===== config.mk =====
export PLATFORM = ihp-sg13g2
export DESIGN_NAME = uart_tx_frame_flat
export DESIGN_NICKNAME = d
export VERILOG_FILES = /design/src/rtl/uart_tx_frame_if.sv /design/src/rtl/uart_tx_frame.sv /design/src/flat_wrapper.sv
export SDC_FILE = /design/constraint.sdc
export NUM_CORES = 1
export LEC_CHECK = 0
export BUFFER_PORTS_ARGS = -buffer_cell sg13g2_buf_1
export CAP_MARGIN = 20
export CELL_PAD_IN_SITES_DETAIL_PLACEMENT = 0
export CELL_PAD_IN_SITES_GLOBAL_PLACEMENT = 1
export CORE_MARGIN = 22
export CORE_UTILIZATION = 35
export CTS_CLUSTER_DIAMETER = 120
export DETAILED_ROUTE_END_ITERATION = 8
export PLACE_DENSITY_LB_ADDON = 0.05
export SETUP_SLACK_MARGIN = 0.05
export SYNTH_ARGS = -nofsm -noshare
export SYNTH_HDL_FRONTEND = slang
export SYNTH_SLANG_ARGS = --single-unit

===== constraint.sdc =====
create_clock -name clk -period 1.3 [get_ports clk]
set_clock_uncertainty 0.2 [all_clocks]
set_input_delay 0.195 -clock clk [delete_from_list [all_inputs] [get_ports clk]]
set_output_delay 0.195 -clock clk [all_outputs]
set_load 0.1 [all_outputs]

===== src/rtl/uart_tx_frame_if.sv =====
// Byte-in / serial-out bundle for the UART transmit framer.
// The master offers bytes; the slave (the framer) drives the line and status.
interface uart_tx_frame_if;
   logic [7:0] tx_data;
   logic       tx_valid;
   logic       tx_ready;
   logic       serial_out;
   logic       tx_busy;
   logic       tx_done;

   modport master (
      output tx_data,
      output tx_valid,
      input  tx_ready,
      input  serial_out,
      input  tx_busy,
      input  tx_done
   );

   modport slave (
      input  tx_data,
      input  tx_valid,
      output tx_ready,
      output serial_out,
      output tx_busy,
      output tx_done
   );
endinterface


===== src/rtl/uart_tx_frame.sv =====
// UART transmit framer: start, 8 data bits LSB first, parity, stop; CLKS_PER_BIT clocks per bit.
// State encoding matches the Rx FSM so a loopback receiver decodes frames directly.
module uart_tx_frame #(
   parameter int unsigned CLKS_PER_BIT = 16,
   parameter bit          PARITY_ODD   = 1'b0
) (
   input  logic            clk,
   input  logic            reset,
   uart_tx_frame_if.slave  tx_io
);

   localparam int unsigned CntW = $clog2(CLKS_PER_BIT);
   localparam logic [CntW-1:0] CntMax = CntW'(CLKS_PER_BIT - 1);

   typedef enum logic [3:0] {
      StIdle   = 4'd0,
      StStart  = 4'd1,
      StD0     = 4'd2,
      StD1     = 4'd3,
      StD2     = 4'd4,
      StD3     = 4'd5,
      StD4     = 4'd6,
      StD5     = 4'd7,
      StD6     = 4'd8,
      StD7     = 4'd9,
      StParity = 4'd10,
      StStop   = 4'd11
   } state_t;

   state_t          state_q;
   logic [CntW-1:0] cnt_q;
   logic [7:0]      shift_q;
   logic            parity_q;
   logic            serial_q;
   logic            done_q;

   // serial_q is loaded with the level of the state being entered, so the line
   // changes on the same edge as the state register.
   always_ff @(posedge clk or posedge reset) begin
      if (reset) begin
         state_q  <= StIdle;
         cnt_q    <= '0;
         shift_q  <= '0;
         parity_q <= 1'b0;
         serial_q <= 1'b1;
         done_q   <= 1'b0;
      end else begin
         done_q <= 1'b0;
         case (state_q)
            StIdle: begin
               serial_q <= 1'b1;
               cnt_q    <= '0;
               if (tx_io.tx_valid) begin
                  shift_q  <= tx_io.tx_data;
                  parity_q <= ^tx_io.tx_data ^ PARITY_ODD;
                  state_q  <= StStart;
                  serial_q <= 1'b0;
               end
            end
            StStart, StD0, StD1, StD2, StD3, StD4, StD5, StD6, StD7, StParity, StStop: begin
               if (cnt_q == CntMax) begin
                  cnt_q <= '0;
                  case (state_q)
                     StStart: begin
                        state_q  <= StD0;
                        serial_q <= shift_q[0];
                     end
                     StD0, StD1, StD2, StD3, StD4, StD5, StD6: begin
                        state_q  <= state_t'(state_q + 4'd1);
                        shift_q  <= {1'b0, shift_q[7:1]};
                        serial_q <= shift_q[1];
                     end
                     StD7: begin
                        state_q  <= StParity;
                        serial_q <= parity_q;
                     end
                     StParity: begin
                        state_q  <= StStop;
                        serial_q <= 1'b1;
                     end
                     StStop: begin
                        state_q  <= StIdle;
                        serial_q <= 1'b1;
                        done_q   <= 1'b1;
                     end
                     default: begin
                        state_q  <= StIdle;
                        serial_q <= 1'b1;
                     end
                  endcase
               end else begin
                  cnt_q <= cnt_q + CntW'(1);
               end
            end
            // Encodings 12..15 are unreachable; recover to an idle line.
            default: begin
               state_q  <= StIdle;
               cnt_q    <= '0;
               serial_q <= 1'b1;
            end
         endcase
      end
   end

   assign tx_io.tx_ready   = (state_q == StIdle);
   assign tx_io.tx_busy    = (state_q != StIdle);
   assign tx_io.serial_out = serial_q;
   assign tx_io.tx_done    = done_q;

endmodule


===== src/flat_wrapper.sv =====
// flat-port wrapper written by rule: the top's interface ports become plain ports
module uart_tx_frame_flat 
#(
   parameter int unsigned CLKS_PER_BIT = 16,
   parameter bit          PARITY_ODD   = 1'b0
)
  (clk, reset, tx_io_tx_data, tx_io_tx_valid, tx_io_tx_ready, tx_io_serial_out, tx_io_tx_busy, tx_io_tx_done);
  uart_tx_frame_if tx_io_i ();
  input  logic clk;
  input  logic reset;
  input wire logic [$bits(tx_io_i.tx_data)-1:0] tx_io_tx_data;
  input wire logic [$bits(tx_io_i.tx_valid)-1:0] tx_io_tx_valid;
  output wire logic [$bits(tx_io_i.tx_ready)-1:0] tx_io_tx_ready;
  output wire logic [$bits(tx_io_i.serial_out)-1:0] tx_io_serial_out;
  output wire logic [$bits(tx_io_i.tx_busy)-1:0] tx_io_tx_busy;
  output wire logic [$bits(tx_io_i.tx_done)-1:0] tx_io_tx_done;
  assign tx_io_i.tx_data = tx_io_tx_data;
  assign tx_io_i.tx_valid = tx_io_tx_valid;
  assign tx_io_tx_ready = tx_io_i.tx_ready;
  assign tx_io_serial_out = tx_io_i.serial_out;
  assign tx_io_tx_busy = tx_io_i.tx_busy;
  assign tx_io_tx_done = tx_io_i.tx_done;
  uart_tx_frame #(.CLKS_PER_BIT(CLKS_PER_BIT), .PARITY_ODD(PARITY_ODD)) u_core (.clk(clk), .reset(reset), .tx_io(tx_io_i));
endmodule

==> summary.md, run 1 <==
| Metric | Value |
|---|---|
| Pins over their fanout limit | 0 |
| Final hold violation count | 0 |
| Ant. Diodes | 0 |
| R2r setup slk | 0.06 ns |
| Clk slew on worst S/H paths | 0.04 ns |
| Setup ws final | 0.0624 ns |
| Peak fanout along the critical path | 8 |
| Area growth, synth to finish | 22.5% |
| Pre-CTS setup slack | 0.0346 ns |
| Most frequent cells in the layout | 28 x buf_1, 23 x mux2_1, 14 x dfrbpq_1, 9 x xnor2_1, 9 x buf_4 |
| Setup violators final | 0 |
| CP top delay family | buffers and inverters |
| Row cnt | 20 |
| Reg2reg path depth | 6 |
| First-pass detailed-route iteration total | 4 |
| Mean Syn Cell Area | 18.6 um^2 |
| Most used cell, CP | buf_1 |
| DP Cell Count | 143 |
| Number of global-route vias before repair | 1014 |
| Commonest non-fill, non-tap cell in the layout | buf_1 |
| CTS tree | built |
| DRT Metal2 WL | 2180 um |
| Vias per cell | 5.98 |
| Largest net degree at the start of global routing | 9 |
| Sink Count | 19 |
| Global-route wire length before repair | 6450 um |
| Gr ovfl total | 0 |
| Hold_buf cts | 0 |
| Final GP Congestion | 0.485 |
| WP data arrival | 1.11 ns |
| Synth Cell Area | 2150 um^2 |
| Max VDD drop | 2910 uV |
| Fin nets | 171 |
| Routed Antenna Nets | 0 |
| TritonCTS Buffers | 5 |
| Layout cell share with drive strength beyond 1 | 23.0% |
| Fin crit period | 1.24 ns |
| Max Fclk | 0.808 GHz |
| RR Endpoint | u_core.shift_q[5]$_DFFE_PP0P_ |
| DRC viols | 0 |
| Worst min-delay path class | in -> reg |
| Critical Path RT | 1.17 ns |
| # Taps | 0 |
| Dpl hpwl | 2990 um |
| Die Ht | 122 um |
| Syn_nets | 127 |
| R2r startpoint | u_core.state_q[0]$_DFFE_PP0P_ |
| Top FF cell, synth | dfrbpq_1 |
| Die Span X | 122 um |
| RSZ-0062 raised after global routing | true |
| Max-cap violations | 0 |
| Die ar. | 15000 um^2 |
| Worst-path cell with the longest stage delay | dfrbpq_2 |
| Hold endpoint | u_core.shift_q[7]$_DFFE_PP0P_ |
| Synth cell types | 30 |
| Worst Max-Slew Pin Slew | 0.214 ns |
| WP buf/inv | 3 |
| Clock latency on the worst-skew pair | 0.19 ns |
| Total number of yosys warnings | 1 |
| Initial antenna violation count | 0 |
| Critical Path, Cell by Cell | nor4_2, buf_1, buf_1, a221oi_1, buf_8, mux2_1 |
| Initial Utilization | 36.4% |
| #FFs+latches synth | 19 |
| Worst Hold Path Cells | 3 |
| Final Max Tran Viols | 0 |
| Top Ports | 15 |
| Core region area | 5910 um^2 |
| Filler Cells Inserted | 370 |
| Min-Delay Startpoint | tx_io_tx_valid |
| Port bufs | 14 |
| Final Power | 0.00113 W |
| Clock root buffer master | buf_4 |
| Pleak | 218 nW |
| Finished Layout Cells | 161 |
| H-tree Lvls | 2 |
| PD cells | 428 nW/um^2 |
| CP endpoint kind | flip-flop |
| CTS Buffer Depth | 2 |
| Post-Route WL | 4110 um |
| CP startpoint kind | flip-flop |
| Status | finished clean |
| Metal4 WL post-DR | 49 um |
| GRT Overall Usage | 3.91% |
| Slowest Stage Delay on Critical Path | 0.23 ns |
| Initial DRC count | 52 |
| WL/cell | 25.5 um |
| Via count | 963 |
| Slew headroom | 91.5% |
| Syn Inst Count | 116 |
| Kind of critical path | reg -> reg |
| Sequential element share of the synthesized area | 43.3% |
| Final period utilization | 95.2% |
| DR WL Metal3 | 1880 um |
## power by group
| group | total, W | switching [W] | internal [W] |
|---|---|---|---|
| logic | 0.0000492 | 0.0000269 | 0.0000222 |
| clock network | 0.000305 | 0.000144 | 0.000161 |
| registers | 0.000774 | 0 | 0.000774 |
| total | 0.00113 | 0.000171 | 0.000957 |
## kinds of logic after synthesis
kind of cell           Yosys count  share of synthesized area [%]
AO/OA/AOI/OAI                   16                           7.92
multiplexers                    23                           19.4
XOR/XNOR                        12                           8.09
flip-flops                      19                           43.3
buffers and inverters           13                           6.83
AND/OR/NAND/NOR                 33                           14.5
## worst min-delay path, stage by stage
cell    delay (ns)
buf_1         0.08
and3_1        0.08
a21o_1        0.07
## routing by layer
metal	up-vias	global-route usage [%]	part of all wire, %
Metal5	-	0	0
Metal4	0	0	1.2
Metal3	15	6.76	46
Metal2	438	9.15	53
Metal1	510	-	-
## repair_timing
action	in CTS	in global routing
resized for setup	6	10
pin swaps	1	4
endpoints found under the hold margin	0	0
setup endpoints to repair	10	19
setup buffers	8	2
## cell type report
cell class / count / area (um^2) / share of cell area (%)
clock buffer: 7 / 87.1 / 3.30
clock inverter: 1 / 5.44 / 0.206
timing repair buffer: 43 / 459 / 17.4
sequential: 19 / 940 / 35.7
inverter: 7 / 43.5 / 1.65
multi-input combinational: 84 / 1100 / 41.8
## worst max path at each step
| stage | endpoint | slack [ns] | depth (start not counted) | start |
|---|---|---|---|---|
| 3_3_place_gp | u_core.shift_q[3]$_DFFE_PP0P_ | 0.05 | 5 | u_core.state_q[3]$_DFFE_PP0P_ |
| 6_report | u_core.shift_q[5]$_DFFE_PP0P_ | 0.06 | 6 | u_core.state_q[0]$_DFFE_PP0P_ |
| 2_1_floorplan | tx_io_tx_busy | -0.68 | 3 | u_core.state_q[2]$_DFFE_PP0P_ |
| 4_1_cts | u_core.shift_q[5]$_DFFE_PP0P_ | 0.06 | 6 | u_core.state_q[3]$_DFFE_PP0P_ |
| 3_5_place_dp | u_core.cnt_q[0]$_DFF_PP0_ | 0.03 | 5 | u_core.state_q[1]$_DFFE_PP0P_ |
| 5_1_grt | tx_io_tx_busy | -0.003 | 4 | u_core.state_q[3]$_DFFE_PP0P_ |
## stage by stage
| stage | hold WS, ns | area, um^2 | utilization (%) | setup TNS (ns) |
|---|---|---|---|---|
| after detailed placement | 0.0770 | 2380 | 40.3 | 0 |
| after global routing | 0.0676 | 2640 | 44.6 | -0.00253 |
| after global placement | 0.0744 | 2380 | 40.3 | 0 |
| after floorplan | 0.0636 | 2180 | - | -9.55 |
| final | 0.0726 | 2640 | 44.6 | 0 |
| after CTS | 0.0666 | 2580 | 43.6 | 0 |
## flip-flops by register name, indices dropped and copies added, names as in the netlist
register                 cells
u_core.shift_q               8
u_core.parity_q              1
u_core.tx_io.serial_out      1
u_core.cnt_q                 4
u_core.tx_io.tx_done         1
u_core.state_q               4
## cells in the mapped netlist (2+ instances only)
master	instances	area, um^2
a21o_1	3	38.1
a21oi_1	3	27.2
a221oi_1	2	29.0
a22oi_1	2	21.7
buf_2	2	18.1
dfrbpq_1	19	931
inv_1	7	38.1
mux2_1	23	417
nand2_1	6	43.5
nand3_1	3	27.2
nor2_1	8	58.1
nor3_1	5	45.4
o21ai_1	6	54.4
xnor2_1	9	131
xor2_1	3	43.5
(Power assumes the default switching activity.)
==> run 2: changes to the inputs <==
--- a/config.mk
+++ b/config.mk
@@ -5,7 +5,7 @@
 export SDC_FILE = /design/constraint.sdc
 export NUM_CORES = 1
 export LEC_CHECK = 0
-export BUFFER_PORTS_ARGS = -buffer_cell sg13g2_buf_1
+export BUFFER_PORTS_ARGS = -buffer_cell sg13g2_buf_2
 export CAP_MARGIN = 20
 export CELL_PAD_IN_SITES_DETAIL_PLACEMENT = 0
 export CELL_PAD_IN_SITES_GLOBAL_PLACEMENT = 1
==> run 2 against run 1 <==
Utilization about the same; register-to-register slack improved by 0.03 ns; first-iteration DRC count fell by 7.7%; power increased by 0.16%; critical path type is now reg -> out; largest cell class unchanged; largest power group unchanged.
==> summary.md, run 2 (same netlist as run 1, synthesis figures left out) <==
| Metric | Value |
|---|---|
| Largest net degree at the start of global routing | 9 (unchanged) |
| Final GP Congestion | 0.486 (was 0.485) |
| Die Ht | 122 um (unchanged) |
| Clk slew on worst S/H paths | 0.05 ns (was 0.04 ns) |
| Die ar. | 15000 um^2 (unchanged) |
| H-tree Lvls | 2 (unchanged) |
| TritonCTS Buffers | 5 (unchanged) |
| Max-cap violations | 0 (unchanged) |
| # Taps | 0 (unchanged) |
| Status | finished clean (unchanged) |
| Ant. Diodes | 0 (unchanged) |
| Top Ports | 15 (unchanged) |
| RSZ-0062 raised after global routing | true (unchanged) |
| Final hold violation count | 0 (unchanged) |
| Max Fclk | 0.806 GHz (was 0.808 GHz) |
| WP data arrival | 0.85 ns (was 1.11 ns) |
| Sink Count | 19 (unchanged) |
| Commonest non-fill, non-tap cell in the layout | mux2_1 (was buf_1) |
| Setup_tns | 0 ns (unchanged) |
| Gr ovfl total | 0 (unchanged) |
| Initial DRC count | 48 (was 52) |
| Worst Max-Slew Pin Slew | 0.214 ns (about the same) |
| Hold Slack | 0.0504 ns (was 0.0726 ns) |
| Filler Cells Inserted | 370 (unchanged) |
| Peak fanout along the critical path | 6 (was 8) |
| R2r startpoint | u_core.state_q[1]$_DFFE_PP0P_ (was u_core.state_q[0]$_DFFE_PP0P_) |
| Number of global-route vias before repair | 957 (was 1014) |
| CTS tree | built (unchanged) |
| Initial Utilization | 36.4% (unchanged) |
| Setup violators final | 0 (unchanged) |
| CTS Buffer Depth | 2 (unchanged) |
| Global-route wire length before repair | 6010 um (was 6450 um) |
| Final period utilization | 95.5% (was 95.2%) |
| DRC viols | 0 (unchanged) |
| Routed Antenna Nets | 0 (unchanged) |
| Clock root buffer master | buf_4 (unchanged) |
| Metal4 WL post-DR | 47 um (was 49 um) |
| Row cnt | 20 (unchanged) |
| Via count | 902 (was 963) |
| First-pass detailed-route iteration total | 4 (unchanged) |
| Slew headroom | 91.5% (about the same) |
| GRT Overall Usage | 3.66% (was 3.91%) |
| CP startpoint kind | flip-flop (unchanged) |
| PD cells | 429 nW/um^2 (was 428 nW/um^2) |
| Top reg by flops | u_core.shift_q (unchanged) |
| Worst min-delay path class | in -> reg (unchanged) |
| Fin crit period | 1.24 ns (about the same) |
| Most frequent cells in the layout | 23 x mux2_1, 19 x buf_1, 18 x buf_2, 13 x dfrbpq_1, 9 x xnor2_1 (was 28 x buf_1, 23 x mux2_1, 14 x dfrbpq_1, 9 x xnor2_1, 9 x buf_4) |
| Sequential Area | 942 um^2 (was 940 um^2) |
| Area growth, synth to finish | 22.4% (was 22.5%) |
| Post-Route WL | 3870 um (was 4110 um) |
| Core region area | 5910 um^2 (unchanged) |
| Kind of critical path | reg -> out (was reg -> reg) |
| CP endpoint kind | output port (was flip-flop) |
| Max VDD drop | 1870 uV (was 2910 uV) |
| Multi-input gate area | 1110 um^2 (was 1100 um^2) |
| Fin nets | 169 (was 171) |
| Min-Delay Startpoint | tx_io_tx_data[7] (was tx_io_tx_valid) |
| Largest regs | u_core.shift_q (8), u_core.cnt_q (4), u_core.state_q (4) (unchanged) |
| Die Span X | 122 um (unchanged) |
| Clock latency on the worst-skew pair | 0.19 ns (about the same) |
| Final Max Tran Viols | 0 (unchanged) |
| Pins over their fanout limit | 0 (unchanged) |
| Max reg flops | 8 (unchanged) |
| Dpl hpwl | 2990 um (about the same) |
| Critical path origin | u_core.state_q[1]$_DFFE_PP0P_ (was u_core.state_q[0]$_DFFE_PP0P_) |
| DRT Metal2 WL | 2000 um (was 2180 um) |
| DR WL Metal3 | 1820 um (was 1880 um) |
| Layout cell share with drive strength beyond 1 | 28.3% (was 23.0%) |
| Port bufs | 14 (unchanged) |
| Pleak | 217 nW (was 218 nW) |
| Vias per cell | 5.67 (was 5.98) |
| Critical Path RT | 0.90 ns (was 1.17 ns) |
| WL/cell | 24.3 um (was 25.5 um) |
| Initial antenna violation count | 0 (unchanged) |
## run 2: changes by cell type in the layout (fill, tap and decap cells not counted), sizes merged
cell  delta
buf      -2
## run 2: final timing paths
kind | endpoint | slack, ns | cells after the start
setup / recovery | tx_io_tx_busy | 0.06 | 4
hold / removal | u_core.shift_q[7]$_DFFE_PP0P_ | 0.05 | 3
setup reg to reg | u_core.shift_q[6]$_DFFE_PP0P_ | 0.09 | 6
hold reg to reg | u_core.parity_q$_DFFE_PP0P_ | 0.10 | 2
max in group asynchronous | u_core.cnt_q[2]$_DFF_PP0_ | 0.53 | 3
min in group asynchronous | u_core.shift_q[4]$_DFFE_PP0P_ | 0.17 | 2
## run 2: final cells by class
type                       count  area share (%)
multi-input combinational     84            42.0
sequential                    19            35.7
timing repair buffer          41            17.2
clock buffer                   7            3.31
inverter                       7            1.52
clock inverter                 1           0.207
## run 2: layer usage
layer	share of wire, %	global-route usage (%)
Metal2	52	8.62
Metal4	1.2	0
Metal5	0	0
Metal3	47	6.27
## run 2: metrics by stage
step | power [W] | instance area [um^2] | utilization, % | setup slack (ns) | cells
3_5_place_dp | 0.000836 | 2440 | 41.3 | 0.0666 | 143
6_report | 0.00113 | 2630 | 44.5 | 0.0587 | 159
3_3_place_gp | 0.000834 | 2440 | 41.3 | 0.0844 | 143
2_1_floorplan | 0.000811 | 2180 | - | -0.677 | 116
5_1_grt | 0.00116 | 2630 | 44.5 | 0.000256 | 159
4_1_cts | 0.00113 | 2560 | 43.3 | 0.0506 | 154
## run 2: repair_timing
action	CTS	global route
pin swaps	1	4
endpoints found under the setup margin	2	16
gates resized for setup	3	9
setup buffers	3	5
hold buffers	0	0
hold endpoints to repair	0	0
## run 2: worst max-delay path, cell delays in order, from the launching register on
cell	delay, ns
dfrbpq_2	0.22
nor4_2	0.17
buf_2	0.13
inv_2	0.04
buf_16	0.09
## run 2: where the power goes
group	internal (W)	switching [W]
logic	0.0000253	0.0000275
clock network	0.000161	0.000142
registers	0.000774	0
total	0.000961	0.000169
==> run 3: changes to the inputs <==
--- a/config.mk
+++ b/config.mk
@@ -5,6 +5,7 @@
 export SDC_FILE = /design/constraint.sdc
 export NUM_CORES = 1
 export LEC_CHECK = 0
+export ABC_AREA = 1
 export BUFFER_PORTS_ARGS = -buffer_cell sg13g2_buf_2
 export CAP_MARGIN = 20
 export CELL_PAD_IN_SITES_DETAIL_PLACEMENT = 0
==> run 3 against run 2 <==
Routed wire length shrank 8.4%; critical path depth is the same; die area shrank 4.7%.
==> summary.md, run 3 <==
| Metric | Value |
|---|---|
| Sink Count | 19 (unchanged) |
| Top cells by area, synth | dfrbpq_1 47%, nand2_1 9.8%, o21ai_1 9.1% (was dfrbpq_1 43%, mux2_1 19%, xnor2_1 6.1%) |
| Area growth, synth to finish | 19.7% (was 22.4%) |
| Die Ht | 119 um (was 122 um) |
| Clk slew on worst S/H paths | 0.04 ns (was 0.05 ns) |
| Layout cell share with drive strength beyond 1 | 27.4% (was 28.3%) |
| Final period utilization | 92.1% (was 95.5%) |
| Largest regs | u_core.shift_q (8), u_core.cnt_q (4), u_core.state_q (4) (unchanged) |
| Largest family of logic cells by synthesized area | simple AND/OR/NAND/NOR gates (was multiplexers) |
| Hold Slack | 0.00567 ns (was 0.0504 ns) |
| Setup violators final | 0 (unchanged) |
| Reg2reg path depth | 7 (was 6) |
| Most frequent cells in the layout | 27 x nand2_1, 22 x buf_1, 20 x o21ai_1, 15 x buf_2, 14 x dfrbpq_1 (was 23 x mux2_1, 19 x buf_1, 18 x buf_2, 13 x dfrbpq_1, 9 x xnor2_1) |
| Peak fanout along the critical path | 5 (was 6) |
| Final GP Congestion | 0.486 (about the same) |
| First-pass detailed-route iteration total | 4 (unchanged) |
| DP Cell Count | 154 (was 143) |
| Largest net degree at the start of global routing | 9 (unchanged) |
| Simple-gate portion of the synthesized area | 29.2% (was 14.5%) |
| RSZ-0062 raised after global routing | true (unchanged) |
| Max-cap violations | 0 (unchanged) |
| Port bufs | 14 (unchanged) |
| Fin nets | 185 (was 169) |
| Mean Syn Cell Area | 15.1 um^2 (was 18.6 um^2) |
| Post-Route WL | 3540 um (was 3870 um) |
| Routed Antenna Nets | 0 (unchanged) |
| Worst min-delay path class | in -> reg (unchanged) |
| Initial DRC count | 20 (was 48) |
| Pleak | 195 nW (was 217 nW) |
| R2r startpoint | u_core.state_q[1]$_DFFE_PP0P_ (unchanged) |
| Total number of yosys warnings | 1 (unchanged) |
| Synth Cell Area | 1990 um^2 (was 2150 um^2) |
| Top-count cell post-synth | nand2_1 (was mux2_1) |
| WP data arrival | 0.80 ns (was 0.85 ns) |
| TritonCTS Buffers | 5 (unchanged) |
| Core region area | 5410 um^2 (was 5910 um^2) |
| Max VDD drop | 3280 uV (was 1870 uV) |
| Yosys top cell area share | 46.7% (was 43.3%) |
| CP top delay family | flip-flops (was buffers and inverters) |
| # Taps | 0 (unchanged) |
| Slew headroom | 90.1% (was 91.5%) |
| Sw power | 0.000178 W (was 0.000169 W) |
| P_int | 0.000971 W (was 0.000961 W) |
| Syn Inst Count | 132 (was 116) |
| Fin crit period | 1.20 ns (was 1.24 ns) |
| Clock power share | 26.5% (was 26.8%) |
| Worst Max-Slew Pin Slew | 0.249 ns (was 0.214 ns) |
| Finished Layout Cells | 175 (was 159) |
| Compound-Gate Fraction of Synth Area | 11.0% (was 7.92%) |
| CP startpoint kind | flip-flop (unchanged) |
| Via count | 920 (was 902) |
| Final core utilization | 44.1% (was 44.5%) |
| CP endpoint kind | output port (unchanged) |
| Switch share | 15.5% (was 15.0%) |
| Synth cell count leaders | 27 x nand2_1, 20 x o21ai_1, 19 x dfrbpq_1 (was 23 x mux2_1, 19 x dfrbpq_1, 9 x xnor2_1) |
| Initial antenna violation count | 0 (unchanged) |
| Final hold violation count | 0 (unchanged) |
| Clock latency on the worst-skew pair | 0.19 ns (about the same) |
| WL/cell | 20.2 um (was 24.3 um) |
| Hold endpoint | u_core.shift_q[7]$_DFFE_PP0P_ (unchanged) |
| CTS tree | built (unchanged) |
| RR Endpoint | u_core.shift_q[0]$_DFFE_PP0P_ (was u_core.shift_q[6]$_DFFE_PP0P_) |
| WP buf/inv | 2 (was 3) |
| Vias per cell | 5.26 (was 5.67) |
| R2r setup slk | 0.12 ns (was 0.09 ns) |
| Top reg by flops | u_core.shift_q (unchanged) |
| Sequential share of power | 68.1% (was 68.5%) |
| #FFs+latches synth | 19 (unchanged) |
| Max Fclk | 0.835 GHz (was 0.806 GHz) |
| Post-synthesis xor/xnor area fraction | 6.55% (was 8.09%) |
| Die Span X | 119 um (was 122 um) |
| Post-synthesis mux area share | 0% (was 19.4%) |
| Die ar. | 14300 um^2 (was 15000 um^2) |
| Sequential element share of the synthesized area | 46.7% (was 43.3%) |
| Global-route wire length before repair | 5630 um (was 6010 um) |
| H-tree Lvls | 2 (unchanged) |
| Final Max Tran Viols | 0 (unchanged) |
| Top FF cell, synth | dfrbpq_1 (unchanged) |
| GRT Overall Usage | 3.62% (was 3.66%) |
| Dpl hpwl | 2680 um (was 2990 um) |
| Critical Path RT | 0.90 ns (about the same) |
| Synth cell types | 24 (was 30) |
| Comb power frac | 5.4% (was 4.7%) |
| Max reg flops | 8 (unchanged) |
| Slowest Stage Delay on Critical Path | 0.22 ns (about the same) |
| Clock root buffer master | buf_4 (unchanged) |
| Top cell type by total area after synthesis | dfrbpq_1 (unchanged) |
| Syn_nets | 143 (was 127) |
| Ant. Diodes | 0 (unchanged) |
| Hold_buf cts | 0 (unchanged) |
| Critical Path, Cell by Cell | nor2_2, nand2_2, inv_8, buf_4 (was nor4_2, buf_2, inv_2, buf_16) |
| Gr ovfl total | 0 (unchanged) |
| Row cnt | 19 (was 20) |
| CTS Buffer Depth | 2 (unchanged) |
| Worst-path cell with the longest stage delay | dfrbpq_2 (unchanged) |
| Commonest non-fill, non-tap cell in the layout | nand2_1 (was mux2_1) |
| DRC viols | 0 (unchanged) |
| Pins over their fanout limit | 0 (unchanged) |
| Kind of critical path | reg -> out (unchanged) |
| Initial Utilization | 36.8% (was 36.4%) |
| Top Ports | 15 (unchanged) |
| Worst Hold Path Cells | 3 (unchanged) |
| Min-Delay Startpoint | tx_io_tx_data[7] (unchanged) |
| PD cells | 482 nW/um^2 (was 429 nW/um^2) |
| Status | finished clean (unchanged) |
| Number of global-route vias before repair | 972 (was 957) |
-- run 3: tightest hold or removal path, delay by kind of cell --
family	cells	cell delay, ns
simple gates	1	0.04
buf+inv	1	0.07
compound gates	1	0.05
-- run 3: layer usage --
metal   vias up  routed length (um)  GRT usage, %
Metal1      526                   -             -
Metal2      392                1840          8.13
Metal3        2                1700          6.52
Metal4        0                   5             0
Metal5        -                   0             0
-- run 3: repair_timing --
item / 4_1_cts / 5_1_grt
resized for setup: 2 / 1
endpoints found under the setup margin: 2 / 14
pin swaps: 1 / 8
setup buffers: 2 / 11
hold endpoints to repair: 0 / 0
-- run 3: logic make-up (layout without fill, tap and decap cells) --
logic type / Yosys count / after routing
simple gates: 68 / 68
compound gates: 23 / 23
flops: 19 / 19
buf+inv: 13 / 56
xor+xnor: 9 / 9
-- run 3: worst max path at each step --
stage                                              from                             to  cells past startpoint
after floorplan           u_core.state_q[0]$_DFFE_PP0P_  u_core.shift_q[0]$_DFFE_PP0P_                      9
after global placement    u_core.state_q[0]$_DFFE_PP0P_  u_core.shift_q[5]$_DFFE_PP0P_                      8
final                     u_core.state_q[2]$_DFFE_PP0P_                 tx_io_tx_ready                      4
after global routing      u_core.state_q[0]$_DFFE_PP0P_  u_core.shift_q[4]$_DFFE_PP0P_                      7
after CTS                 u_core.state_q[0]$_DFFE_PP0P_                 tx_io_tx_ready                      4
after detailed placement      u_core.cnt_q[0]$_DFF_PP0_  u_core.shift_q[1]$_DFFE_PP0P_                      7
-- run 3: layout make-up --
class                      count  area, um^2
clock buffer                   7        87.1
clock inverter                 1        5.44
fill                         367        3030
inverter                      10        68.9
multi-input combinational    100         951
sequential                    19         940
timing repair buffer          38         334
-- run 3: power groups by stage --
stage / Clock [W] / Combinational [W] / Sequential [W]
6_report: 0.000304 / 0.0000623 / 0.000783
4_1_cts: 0.000317 / 0.0000639 / 0.000781
2_1_floorplan: 0 / 0.0000393 / 0.000790
3_5_place_dp: 0 / 0.0000633 / 0.000791
5_1_grt: 0.000341 / 0.0000714 / 0.000782
3_3_place_gp: 0 / 0.0000623 / 0.000791
-- run 3: metrics by stage --
| stage | setup WS (ns) | TNS, ns | cell area, um^2 | total power, W |
|---|---|---|---|---|
| after global routing | 0.0410 | 0 | 2390 | 0.00119 |
| final | 0.103 | 0 | 2390 | 0.00115 |
| after floorplan | -0.170 | -1.65 | 2040 | 0.000829 |
| after detailed placement | 0.0982 | 0 | 2180 | 0.000854 |
| after global placement | 0.112 | 0 | 2180 | 0.000853 |
| after CTS | 0.0570 | 0 | 2300 | 0.00116 |
